### src/rtl/trng_sample_ctrl.sv
// trng_sample_ctrl: sequences the entropy sampler through warm-up, decimates the
// synchronized bit stream into words, runs a repetition-count health test on the
// raw ticked bits, and hands words downstream over valid/ready.
// Optional build macro: TRNG_VON_NEUMANN_EN enables pairwise Von Neumann debiasing.
module trng_sample_ctrl #(
    parameter int unsigned WORD_W        = 32,
    parameter int unsigned WARMUP_CYCLES = 3,
    parameter int unsigned SAMPLE_DIV    = 4,
    parameter int unsigned REP_LIMIT     = 16
) (
    input  logic              clk,
    input  logic              rst,
    input  logic              run,
    input  logic              sampled_bit,
    output logic              sampler_en,
    output logic [WORD_W-1:0] word_data,
    output logic              word_valid,
    input  logic              word_ready,
    output logic              busy,
    output logic              health_fail
);
    localparam int unsigned CNT_W  = $clog2(WORD_W + 1);
    localparam int unsigned REP_W  = $clog2(REP_LIMIT + 1);
    localparam int unsigned DIV_W  = (SAMPLE_DIV > 1) ? $clog2(SAMPLE_DIV) : 1;
    localparam int unsigned WARM_W = (WARMUP_CYCLES > 1) ? $clog2(WARMUP_CYCLES) : 1;
    localparam int unsigned SHR_W  = WORD_W - 1;

    localparam logic [CNT_W-1:0]  BIT_LAST  = CNT_W'(WORD_W - 1);
    localparam logic [REP_W-1:0]  REP_MAX   = REP_W'(REP_LIMIT);
    localparam logic [DIV_W-1:0]  DIV_LAST  = DIV_W'(SAMPLE_DIV - 1);
    localparam logic [WARM_W-1:0] WARM_LAST = WARM_W'(WARMUP_CYCLES - 1);

    typedef enum logic [2:0] {
        S_IDLE,
        S_WARMUP,
        S_COLLECT,
        S_HOLD,
        S_FAIL
    } state_t;

    state_t             state, state_d;
    logic [WARM_W-1:0]  warm_cnt, warm_cnt_d;
    logic [DIV_W-1:0]   div_cnt, div_cnt_d;
    logic [CNT_W-1:0]   bitcnt, bitcnt_d;
    logic [REP_W-1:0]   repcnt, repcnt_d;
    logic               last_bit, last_bit_d;
    // Only WORD_W-1 bits are stored; the final bit goes straight into word_data.
    logic [SHR_W-1:0]   shreg, shreg_d;
    logic [WORD_W-1:0]  word_data_d;
    logic               word_valid_d;
    logic               sampler_en_d;
    logic               busy_d;
    logic               health_fail_d;
`ifdef TRNG_VON_NEUMANN_EN
    logic               pair_phase, pair_phase_d;
    logic               first_bit, first_bit_d;
`endif

    logic               tick;
    logic               emit;
    logic               emit_bit;
    logic [REP_W-1:0]   rep_nxt;

    // Next-state, datapath and registered-output decode.
    always_comb begin
        state_d       = state;
        warm_cnt_d    = warm_cnt;
        div_cnt_d     = div_cnt;
        bitcnt_d      = bitcnt;
        repcnt_d      = repcnt;
        last_bit_d    = last_bit;
        shreg_d       = shreg;
        word_data_d   = word_data;
        word_valid_d  = word_valid;
        sampler_en_d  = 1'b0;
        busy_d        = 1'b0;
        health_fail_d = 1'b0;
        tick          = 1'b0;
        emit          = 1'b0;
        emit_bit      = 1'b0;
        rep_nxt       = '0;
`ifdef TRNG_VON_NEUMANN_EN
        pair_phase_d  = pair_phase;
        first_bit_d   = first_bit;
`endif

        case (state)
            S_IDLE: begin
                warm_cnt_d   = '0;
                div_cnt_d    = '0;
                bitcnt_d     = '0;
                repcnt_d     = '0;
                last_bit_d   = 1'b0;
                shreg_d      = '0;
                word_valid_d = 1'b0;
`ifdef TRNG_VON_NEUMANN_EN
                pair_phase_d = 1'b0;
`endif
                if (run) begin
                    state_d = S_WARMUP;
                end
            end

            S_WARMUP: begin
                repcnt_d = '0;
`ifdef TRNG_VON_NEUMANN_EN
                pair_phase_d = 1'b0;
`endif
                if (!run) begin
                    state_d = S_IDLE;
                end else if (warm_cnt == WARM_LAST) begin
                    state_d = S_COLLECT;
                end else begin
                    warm_cnt_d = warm_cnt + WARM_W'(1);
                end
            end

            S_COLLECT: begin
                tick      = (div_cnt == DIV_LAST);
                div_cnt_d = tick ? '0 : div_cnt + DIV_W'(1);
                if (tick) begin
                    rep_nxt    = ((repcnt == '0) || (sampled_bit != last_bit)) ?
                                 REP_W'(1) : repcnt + REP_W'(1);
                    repcnt_d   = rep_nxt;
                    last_bit_d = sampled_bit;
`ifdef TRNG_VON_NEUMANN_EN
                    pair_phase_d = ~pair_phase;
                    if (!pair_phase) begin
                        first_bit_d = sampled_bit;
                    end else if (first_bit != sampled_bit) begin
                        emit     = 1'b1;
                        emit_bit = first_bit;
                    end
`else
                    emit     = 1'b1;
                    emit_bit = sampled_bit;
`endif
                    if (emit) begin
                        shreg_d  = SHR_W'({shreg, emit_bit});
                        bitcnt_d = bitcnt + CNT_W'(1);
                    end
                end
                if (tick && (rep_nxt == REP_MAX)) begin
                    state_d = S_FAIL;
                end else if (!run) begin
                    state_d = S_IDLE;
                end else if (emit && (bitcnt == BIT_LAST)) begin
                    state_d      = S_HOLD;
                    word_data_d  = {shreg, emit_bit};
                    word_valid_d = 1'b1;
                    bitcnt_d     = '0;
                end
            end

            S_HOLD: begin
                div_cnt_d = '0;
                if (word_valid && word_ready) begin
                    word_valid_d = 1'b0;
                    state_d      = run ? S_COLLECT : S_IDLE;
                end
            end

            S_FAIL: begin
                word_valid_d = 1'b0;
            end

            default: begin
                state_d      = S_IDLE;
                word_valid_d = 1'b0;
            end
        endcase

        sampler_en_d  = (state_d == S_WARMUP) || (state_d == S_COLLECT) || (state_d == S_HOLD);
        busy_d        = sampler_en_d;
        health_fail_d = (state_d == S_FAIL);
    end

    // State, datapath and output registers.
    always_ff @(posedge clk) begin
        if (rst) begin
            state       <= S_IDLE;
            warm_cnt    <= '0;
            div_cnt     <= '0;
            bitcnt      <= '0;
            repcnt      <= '0;
            last_bit    <= 1'b0;
            shreg       <= '0;
            word_data   <= '0;
            word_valid  <= 1'b0;
            sampler_en  <= 1'b0;
            busy        <= 1'b0;
            health_fail <= 1'b0;
`ifdef TRNG_VON_NEUMANN_EN
            pair_phase  <= 1'b0;
            first_bit   <= 1'b0;
`endif
        end else begin
            state       <= state_d;
            warm_cnt    <= warm_cnt_d;
            div_cnt     <= div_cnt_d;
            bitcnt      <= bitcnt_d;
            repcnt      <= repcnt_d;
            last_bit    <= last_bit_d;
            shreg       <= shreg_d;
            word_data   <= word_data_d;
            word_valid  <= word_valid_d;
            sampler_en  <= sampler_en_d;
            busy        <= busy_d;
            health_fail <= health_fail_d;
`ifdef TRNG_VON_NEUMANN_EN
            pair_phase  <= pair_phase_d;
            first_bit   <= first_bit_d;
`endif
        end
    end

endmodule

### config.mk
export PLATFORM = ihp-sg13g2
export DESIGN_NAME = trng_sample_ctrl
export DESIGN_NICKNAME = d
export VERILOG_FILES = /design/src/rtl/trng_sample_ctrl.sv
export SDC_FILE = /design/constraint.sdc
export NUM_CORES = 1
export LEC_CHECK = 0
export BUFFER_PORTS_ARGS = -buffer_cell sg13g2_buf_2
export CORE_UTILIZATION = 40
export DETAILED_ROUTE_END_ITERATION = 12
export HOLD_SLACK_MARGIN = 0.06
export PLACE_DENSITY = 0.68
export SETUP_SLACK_MARGIN = 0.02
export SYNTH_ARGS = -nofsm -noshare
export SYNTH_HDL_FRONTEND = slang
export SYNTH_SLANG_ARGS = --single-unit
### constraint.sdc
create_clock -name clk -period 1.3 [get_ports clk]
set_input_delay 0.26 -clock clk [delete_from_list [all_inputs] [get_ports clk]]
set_output_delay 0.26 -clock clk [all_outputs]
set_load 0.05 [all_outputs]
**Word-level counts from Yosys, hierarchy flattened**

Index checks and enable logic that the tools add are counted.

- Bits in writable memories: 0
- ROM bits: 0
- Latch bits: 0
- Bits in registers: 85
- Memories kept: 0

- Reduce and logical (&&, ||, !) cells: 19
- Equality and inequality tests: 20
- Mux-type cells: 36
- Multipliers: 0
- Divide/modulo/power cells: 0
- Add/sub/neg operators: 4
- Bitwise logic cells: 2
- Shift-type cells: 0
- Magnitude comparators: 0

Operators by type and width:

| kind | number |
|---|---|
| 31-bit case mux with 2 select lines | 1 |
| 31-bit 2-to-1 mux | 1 |
| 6-bit 2-to-1 mux | 4 |
| 3-bit 2-to-1 mux | 7 |
| 5-bit 2-to-1 mux | 4 |
| 3-bit case mux with 5 select lines | 1 |
| 2-bit != test (second input constant) | 7 |
| 3-bit by 2-bit equality test with 1-bit output (second input constant) | 4 |
| 6-bit case mux with 2 select lines | 1 |
| 5-bit case mux with 2 select lines | 1 |
| 1-bit 2-to-1 mux | 8 |
| 2-bit 2-to-1 mux | 4 |
| 2-bit case mux with 2 select lines | 2 |
| 2-bit nonzero test | 4 |
| 6-bit by 1-bit adder with 6-bit output (second input constant) | 1 |
| 3-bit by 1-bit equality test with 1-bit output (second input constant) | 2 |
| 3-bit equality test (second input constant) | 2 |
| 6-bit by 5-bit equality test with 1-bit output (second input constant) | 1 |
| 5-bit by 1-bit adder with 5-bit output (second input constant) | 1 |
| 5-bit equality test (second input constant) | 1 |
| 5-bit logical NOT | 1 |
| 5-bit AND reduction | 1 |
| 2-bit by 1-bit adder with 2-bit output (second input constant) | 2 |
| 2-bit equality test (second input constant) | 2 |
| other kinds (11) | 18 |

**Logic depth before layout (Yosys ltp)**

Gate-level depths: netlist of the first run.

- Depth after elaboration: 12
- Gate-level depth with buffers: 7
- Depth with buffers taken out: 4

**Worst setup path after synthesis of the first run**

Ideal clock, no wire load.

- Path kind: register -> register
- From: register health_fail (netlist name)
- To: register word_data[0]
- Period minus slack after synthesis: 1.304 ns
- Library setup time: 0.122 ns
- Cell stages (with the launch flop): 6
- Data arrival time: 1.182 ns
- Slack: -0.004 ns
- Cells stage by stage: dfrbpq_1 -> nor2_2 -> nand3_1 -> nor3_2 -> buf_8 -> mux2_1

RTL lines:

| item | RTL line | source |
|---|---|---|
| end signal: assignment | 205 | `word_data <= word_data_d;` |
| end: declaration | 16 | `output logic [WORD_W-1:0] word_data,` |

**Final worst setup path of the first run**

- From: register div_cnt[0]
- To: register word_data[25]

- Longest elaborated chain between the ends: 7

Ends and longest elaborated chain:

| item | RTL line | source |
|---|---|---|
| start: declaration | 43 | `logic [DIV_W-1:0] div_cnt, div_cnt_d;` |
| start signal: assignment | 200 | `div_cnt <= div_cnt_d;` |
| 2-bit equality test * | 119 | `tick = (div_cnt == DIV_LAST);` |
| 5-bit 2-to-1 mux | 121 | `if (tick) begin` |
| 5-bit 2-to-1 mux | 87 | `case (state)` |
| 5-bit equality test | 143 | `if (tick && (rep_nxt == REP_MAX)) begin` |
| 1-bit logical AND | 143 |  |
| 1-bit inverter (no source line) | - |  |
| 4-bit AND reduction (no source line) * | - |  |

Every way passes the cells marked *; elsewhere a longest branch is shown, timed or not. The select of a mux whose other input is x is not followed.
A chain may end at the register's enable or synchronous reset.

==> results.md, run 1 <==
Timing:
- The number of slew-limit violations in the final report is 0.
- For the final database, setup skew stands at a little under 0.006 ns.
- The final hold violation count is 0.
- After layout, the worst setup slack is between 0.1 and 0.15 ns.
- The post-route fraction of the period consumed by the critical path is between 90% and 100%.
- The max-slew headroom at the worst pin is between 80% and 90%.
- Setup violations remaining at the end of the flow were counted as 0.
- Timing would allow up to around 840 MHz.
- The clock period minus final worst setup slack is approximately 1.2 ns.
- The max-fanout violation count was 1.
- Setup repair after global routing left no endpoint under its margin.
- The slew at the pin with the worst max-slew slack is 0.3058 ns.

GRT:
- Global routing consumed, over all layers together, 5.599% of the routing resources.
- The total overflow reported by the global router is 0.
- The wire length of the first global-routing pass is 18,770 µm.
- The via count of the first global-routing pass is 3,178.
- The initial antenna violation count is 0.
- Entering global routing, the biggest net connects 17 pins.

Synth:
- Sequential elements use about 56% of the synthesized area.
- After synthesis, the mean cell area works out to between 15 and 20 µm².
- In this run the cell area of the synthesized design comes to 0.007265 mm².
- Counting flops and latches in the post-synthesis netlist gives 83.
- Of the post-synthesis cell area, the dominant cell type holds roughly 56%.
- Synthesis produced approximately 400 cells.
- The cell type with the largest total area after synthesis is sg13g2_dfrbpq_1.
- Sorting the synthesized cells by area gives the leading types as sg13g2_dfrbpq_1, sg13g2_nor2b_1, sg13g2_mux2_1, sg13g2_a22oi_1, sg13g2_nor2_1.
- The netlist uses 31 different library cells.
- The number of synthesis warnings is 1.

Layout:
- The area growth from synthesis to layout is 21.43%.
- The final non-filler cell total is 568.
- The number of nets in the final layout is 562.
- In the final layout, the share of cells above drive strength 1 is a little over an eighth.
- Leaving out fill and tap cells, the most frequent cells in the layout are sg13g2_dfrbpq_1, sg13g2_tiehi, sg13g2_nor2b_1.
- The number of diodes added for antenna fixing is 0.
- The final design utilization is around half.

Clocking:
- The clock latency of the later-clocked register in the worst-skew pair is roughly 0.33 ns.
- The H-tree was split into 4 levels.
- The clock net in this run drives a total of 83 sinks.
- The master cell of the clock root buffer is sg13g2_buf_4.
- Clock-pin slew was measured on the worst setup and hold paths at 0.04 ns.
- The clock passes through at most 2 buffers.
- The number of clock buffers added by TritonCTS is 17.
- The clock tree from TritonCTS is done.

Floorplanning:
- For this floorplan the total number of well-tap instances is 0.
- The core area is approximately 0.018 mm².
- The initial utilization of the core area, before any placement, comes to 40.86%.
- The number of primary I/O pins is 41.
- The die is approximately 170 µm wide.
- The floorplan step defined a die boundary enclosing just under 0.03 mm².
- The vertical die dimension is roughly 170 µm.
- After floorplanning, the core was divided into 35 placement rows.

Worst setup path:
- STA classifies the critical path endpoint as a flip-flop.
- The worst register-to-register path ends at word_data[25].
- On the critical path the largest part of the delay comes from simple AND/OR/NAND/NOR gates.
- The number of cells on the worst reg-to-reg path is 6.
- The most critical setup path has its startpoint at div_cnt[0].
- The slowest cell on the critical path is sg13g2_dfrbpq_1.
- The critical setup path kind is reg -> reg.
- The endpoint arrival time on the critical path is 1.40 ns.
- In this run the worst setup path terminates at word_data[25].
- The cell count along the critical path is 6.
- For flop-to-flop paths, the worst setup slack is approximately 0.11 ns.
- STA classifies the critical path startpoint as a flip-flop.
- In this design, the stage delay of the slowest critical-path cell is approximately 0.23 ns.
- The signal on the critical path passes through and2_2, nand4_1, nor3_2, buf_8, buf_4, mux2_2.
- For the worst setup path, the data required time is ~1.5 ns.
- In this run the worst path has a maximum fanout of 7.
- The worst path buffer plus inverter count is 2.
- The startpoint of the lowest-slack register-to-register path is div_cnt[0].

Route:
- In this run the remaining antenna-violating nets after routing total 0.
- The final routed wirelength across all metal layers is ~11,000 µm.
- For this block, the via count after detailed routing is 2,985.
- Dividing the detail-routed via count by the number of cells gives 5.255.
- The first-pass detailed-route iteration total is 4.
- Dividing the detail-routed wire length by the instance count gives about 20 µm.
- The initial detailed-routing violation count is between 90 and 100.
- In the routed design, unresolved DRC markers number 0.

Place:
- Once placement completed, the tool counted placed cells totaling between 500 and 600.
- The number of port buffers is 40.
- Detailed placement finished with a half-perimeter wire length of between 8000 and 9000 µm.
- The routability congestion estimate from global placement is ~0.47.
- The worst setup slack after placement is -0.009351 ns.

Outcome:
- The checks that failed: fanout limit.
- The run finished, with violations left.

Run:
- The number of maximum-capacitance violations is 0.

Worst hold path:
- The type of the worst min-delay path is in -> reg.

Power:
- The worst-case vdd ir drop is around 3400 µV.
- The leakage component of the power is approximately 590 nW.
- Power spread over the standard cell area amounts to around 590 mW/mm².
-- flip-flops by register name, summed over array words and instances (netlist names) --
signal       count
word_data       32
shreg           30
bitcnt           6
repcnt           5
div_cnt          2
state            2
warm_cnt         2
busy             1
health_fail      1
last_bit         1
word_valid       1
-- worst reg2reg max path: stages, from the launching register on --
cell and delay, ns:
sg13g2_dfrbpq_1 0.23, sg13g2_and2_2 0.16, sg13g2_nand4_1 0.14, sg13g2_nor3_2 0.13
sg13g2_buf_8 0.12, sg13g2_buf_4 0.12, sg13g2_mux2_2 0.18
-- repair_timing --
| action | 4_1_cts | 5_1_grt |
|---|---|---|
| setup buffers | 0 | 1 |
| gates resized for setup | 0 | 3 |
| hold buffers | 0 | 0 |
| setup endpoints to repair | 0 | 33 |
-- where the power goes --
group | internal, mW | switching [mW]
clock network | 0.957 | 0.671
logic | 0.0283 | 0.0904
registers | 3.45 | 0.00209
total | 4.44 | 0.764
-- Yosys cell counts (all sizes together) --
cell type	instances
dfrbpq	83
nor2b	70
nor2	42
a22oi	33
mux2	33
buf	28
o21ai	16
nand3	12
a21oi	11
nand2	11
nor3	9
inv	8
nand4	8
and2	6
nand2b	4
or3	4
nor4	3
or2	3
xnor2	3
xor2	3
and3	2
and4	1
nand3b	1
or4	1
tiehi	1
-- layer usage --
layer	global-route usage (%)	up-vias	wire (µm)
Metal1	-	1677	-
Metal3	8.381	16	4705
Metal5	0	-	0
Metal2	14.71	1292	6587
Metal4	0	0	75
-- cells by family after synthesis --
kind of cell,synth area share [%]
DFF,55.98
other,0.09992
and+or+nand+nor,21.83
muxes,8.293
AOI/OAI and AO/OA,8.301
xor gates and xnor gates,1.199
buffers and inverters,4.296
-- layout make-up --
class	count	area, µm²
Clock buffer	17	391.9
Timing Repair Buffer	88	767.5
Clock inverter	13	70.76
Fill cell	1059	8960
Inverter	8	43.55
Multi-Input combinational cell	276	2879
Sequential cell	83	4066
Tie cell	83	602.4
-- worst min path at each step --
stage                           end  slack (ns)        start  cells past startpoint
after detailed placement  shreg[18]        0.30    shreg[17]                      2
final                      last_bit        0.16  sampled_bit                      3
after floorplan           shreg[30]        0.29    shreg[29]                      2
after global routing       last_bit        0.15  sampled_bit                      3
after global placement    shreg[23]        0.30    shreg[22]                      2
after CTS                  last_bit        0.15  sampled_bit                      3
-- through the flow --
stage | hold slack (ns) | power (mW) | setup TNS, ns | cell area, µm²
finish | 0.1636 | 5.205 | 0 | 8822
floorplan | 0.2906 | 3.577 | 0 | 7860
global placement | 0.3004 | 3.608 | 0 | 8343
detailed placement | 0.3021 | 3.608 | -0.009351 | 8343
CTS | 0.1547 | 5.241 | 0 | 8805
global route | 0.1498 | 5.372 | 0 | 8822
(Power assumes the default switching activity.)
==> run 2, diff against run 1 <==
--- a/config.mk
+++ b/config.mk
@@ -6,10 +6,12 @@
 export NUM_CORES = 1
 export LEC_CHECK = 0
 export BUFFER_PORTS_ARGS = -buffer_cell sg13g2_buf_2
+export CELL_PAD_IN_SITES_DETAIL_PLACEMENT = 0
+export CELL_PAD_IN_SITES_GLOBAL_PLACEMENT = 1
 export CORE_UTILIZATION = 40
 export DETAILED_ROUTE_END_ITERATION = 12
 export HOLD_SLACK_MARGIN = 0.06
-export PLACE_DENSITY = 0.68
+export PLACE_DENSITY = 0.79
 export SETUP_SLACK_MARGIN = 0.02
 export SYNTH_ARGS = -nofsm -noshare
 export SYNTH_HDL_FRONTEND = slang
==> run 2 against run 1 <==
Net effect:
- final area up 0.91%
- largest power group unchanged
- critical path type unchanged
- the flow still finishes with violations (fanout limit)
- critical endpoint unchanged
- register-to-register slack barely moved
- largest cell class unchanged
- utilization increased by 0.45 points
- sequential cell count stayed put
==> results.md, run 2 (synthesis gave the netlist of run 1 again) <==
Clocking:
- The clock tree from TritonCTS is done.
- The master cell of the clock root buffer is sg13g2_buf_4.
- The number of buffers between clock root and the deepest sink was 2 (unchanged).
- The clock buffer count from CTS was 17 (unchanged).
- The depth of the CTS H-tree is 4 (unchanged).
- The clock latency of the later-clocked register in the worst-skew pair came to 0.34 ns (about the same).
- The number of hold buffers added after cts was 0 (unchanged).
- The number of clock sinks is 83 (unchanged).
- The post-CTS clock slew at the launch and capture registers of the worst setup and hold paths was 0.04 ns (about the same).

Route:
- The remaining antenna violation count is 0 (unchanged).
- The number of vias per cell is 5.308 (+1.0%).
- The DRC violations left came to 0 (unchanged).
- The wire length on Metal4 is 76 µm (+1.3%).
- The final routed wirelength across all metal layers is 11,740 µm (+3.2%).
- The first-pass detailed-route iteration total came to 4 (unchanged).
- The detailed-routed wire length on Metal3 is 5139 µm (+9.2%).
- The detailed-route wire length per cell is 20.34 µm (+1.6%).
- The initial detailed-routing violation count is 98 (+6.5%).
- The routed via count came to 3,063 (+2.6%).
- The length of routed wiring on Metal2 is 6520 µm (-1.0%).

Floorplanning:
- The number of primary I/O pins is 41 (unchanged).
- The starting density of the core was 40.86% (unchanged).
- The vertical die dimension is 169.8 µm (unchanged).
- The tap cell instance count is 0 (unchanged).
- The die width is 169.8 µm (unchanged).
- The row count was 35 (unchanged).
- The core area is 0.01778 mm² (unchanged).
- The area of the die is 0.02882 mm² (unchanged).

Layout:
- The number of nets in the final layout is 571 (+1.6%).
- The leading cell type in the layout, fill and taps excluded is sg13g2_tiehi.
- Leaving out fill and tap cells, the most frequent cells in the layout are sg13g2_tiehi, sg13g2_dfrbpq_1, sg13g2_nor2b_1.
- The layout filler cell count is 1,041 (-1.7%).
- The ratio of cells with drive above 1 in the final layout came to 13.34% (-0.21 points).
- The largest registers in the layout are word_data: 32 flops, shreg: 30 flops, bitcnt: 6 flops.
- The post-layout instance area is 0.008901 mm² (+0.91%).
- The final design utilization is 50.06% (+0.45 points).
- The area of the multi-input gates is 0.002887 mm² (+0.25%).
- The flip-flop count of the largest register, all copies and words added was 32 (unchanged).
- The number of diodes added for antenna fixing is 0 (unchanged).
- The layout overhead on the synthesized area is 22.53%.
- The area used by sequential logic in the layout is 0.004068 mm² (about the same).
- The largest register by flop count is word_data.

GRT:
- The total overflow reported by the global router is 0 (unchanged).
- The overall routing resource usage came to 5.779% (+0.18 points).
- The initial antenna violation count is 0 (unchanged).
- The via count of the first global-routing pass is 3,261 (+2.6%).
- The wire length of the first global-routing pass is 19,450 µm (+3.6%).
- The largest net degree at the start of global routing came to 17 (unchanged).

Worst hold path:
- The number of cells on the worst hold path is 3 (unchanged).
- The end of the worst hold path is last_bit.
- The worst hold path belongs to the class in -> reg.
- The startpoint of the worst hold path is sampled_bit.

Place:
- The routability congestion estimate from global placement was 0.4734 (+0.81%).
- The placed wire-length estimate after detailed placement is 8907 µm (+1.8%).
- The number of port buffers came to 40 (unchanged).
- The post-placement cell area is 0.008390 mm² (+0.57%).

Worst setup path:
- The signal on the critical path passes through and2_2, nand4_1, nor3_2, buf_8, buf_4, mux2_2.
- The number of cells traversed by the worst register-to-register path is 6 (unchanged).
- The critical path endpoint category is a flip-flop.
- The endpoint arrival time on the critical path was 1.41 ns (about the same).
- Broken down by cell family, the worst path's largest delay share belongs to simple AND/OR/NAND/NOR gates.
- In this run the critical register-to-register path is captured at word_data[25].
- The worst path buffer plus inverter count is 2 (unchanged).
- The worst stage delay on the critical path is 0.22 ns (about the same).
- The data required time of the critical path is 1.52 ns (about the same).
- For this design, the slowest cell found on the critical path is sg13g2_dfrbpq_1.
- The startpoint of the lowest-slack register-to-register path is bitcnt[0].
- The flop-to-flop setup slack was 0.10 ns (about the same).
- The worst setup path is launched from a flip-flop.
- The largest fanout on the critical path came to 8 (+1).
- The critical setup path kind is reg -> reg.

Timing:
- The final hold violation count is 0 (unchanged).
- The clock period minus final worst setup slack is 1.196 ns (+0.007592 ns).
- The max-slew headroom at the worst pin is 88.49% (+0.68 points).
- The number of slew-limit violations in the final report is 0 (unchanged).
- The slew at the pin with the worst max-slew slack was 0.2887 ns (-0.01706 ns).
- The number of setup violations in the final report is 0 (unchanged).
- Setup repair after global routing left no endpoint under its margin.
- The max-fanout violation count came to 1 (unchanged).
- The post-route fraction of the period consumed by the critical path is 91.99% (+0.58 points).
- The maximum clock skew at final layout came to 0.008884 ns (+0.002977 ns).
- The final hold slack is 0.1350 ns (-0.02861 ns).
- The achievable clock frequency came to 836.2 MHz (-0.63%).

Power:
- The leakage component of the power is 589.3 nW (-0.43%).
- The total power draw is 5.233 mW (+0.55%).
- The worst-case vdd ir drop is 5466 µV (+61%).
- The total power divided by cell area was 587.9 mW/mm² (-0.36%).

Outcome:
- The run finished, with violations left.
- The final reports fail on fanout limit.

Run:
- The number of maximum-capacitance violations is 0 (unchanged).
run 2: report_power, final:
group	internal [mW]	switching (mW)
combinational	0.0323	0.0924
sequential	3.45	0.00229
clock	0.958	0.693
run 2: worst min-delay path: cells and delay by family:
kind                   cells  cell delay [ns]
AO/OA/AOI/OAI              1             0.05
AND/OR/NAND/NOR            1             0.04
buffers and inverters      1             0.08
run 2: repair_timing:
item	in CTS	in global routing
resized for setup	0	4
setup buffers	1	3
endpoints found under the setup margin	18	30
pin swaps	0	2
run 2: per-stage QoR:
stage / std cells / setup WS [ns] / TNS, ns
after floorplan: 478 / 0.02410 / 0
after global placement: 543 / 0.007773 / 0
after detailed placement: 543 / -0.02975 / -0.3015
after CTS: 574 / 0.03445 / 0
after global routing: 577 / 0.02249 / 0
final: 577 / 0.1041 / 0
run 2: metal layers:
metal / vias to the layer above / GRT usage [%] / part of all wire (%)
Metal2: 1346 / 14.02 / 56
Metal1: 1695 / - / -
Metal5: - / 0 / 0
Metal4: 0 / 0 / 0.65
Metal3: 22 / 9.550 / 44
run 2: worst max path at each step:
stage	start	end	slack, ns	cells past startpoint
detailed placement	sampled_bit	word_data[18]	-0.03	7
CTS	div_cnt[0]	word_data[18]	0.03	6
finish	bitcnt[0]	word_data[25]	0.10	6
global placement	sampled_bit	word_data[17]	0.008	7
floorplan	health_fail	word_data[0]	0.02	5
global route	bitcnt[0]	word_data[26]	0.02	6
run 2: layout make-up:
type	instances	share of cell area, %
clock buffers	17	4.403
flip-flops and latches	83	45.70
inverters	8	0.4892
clock inverters	13	0.7949
tie cells	83	6.767
multi-input cells	276	32.43
repair buffers	97	9.417
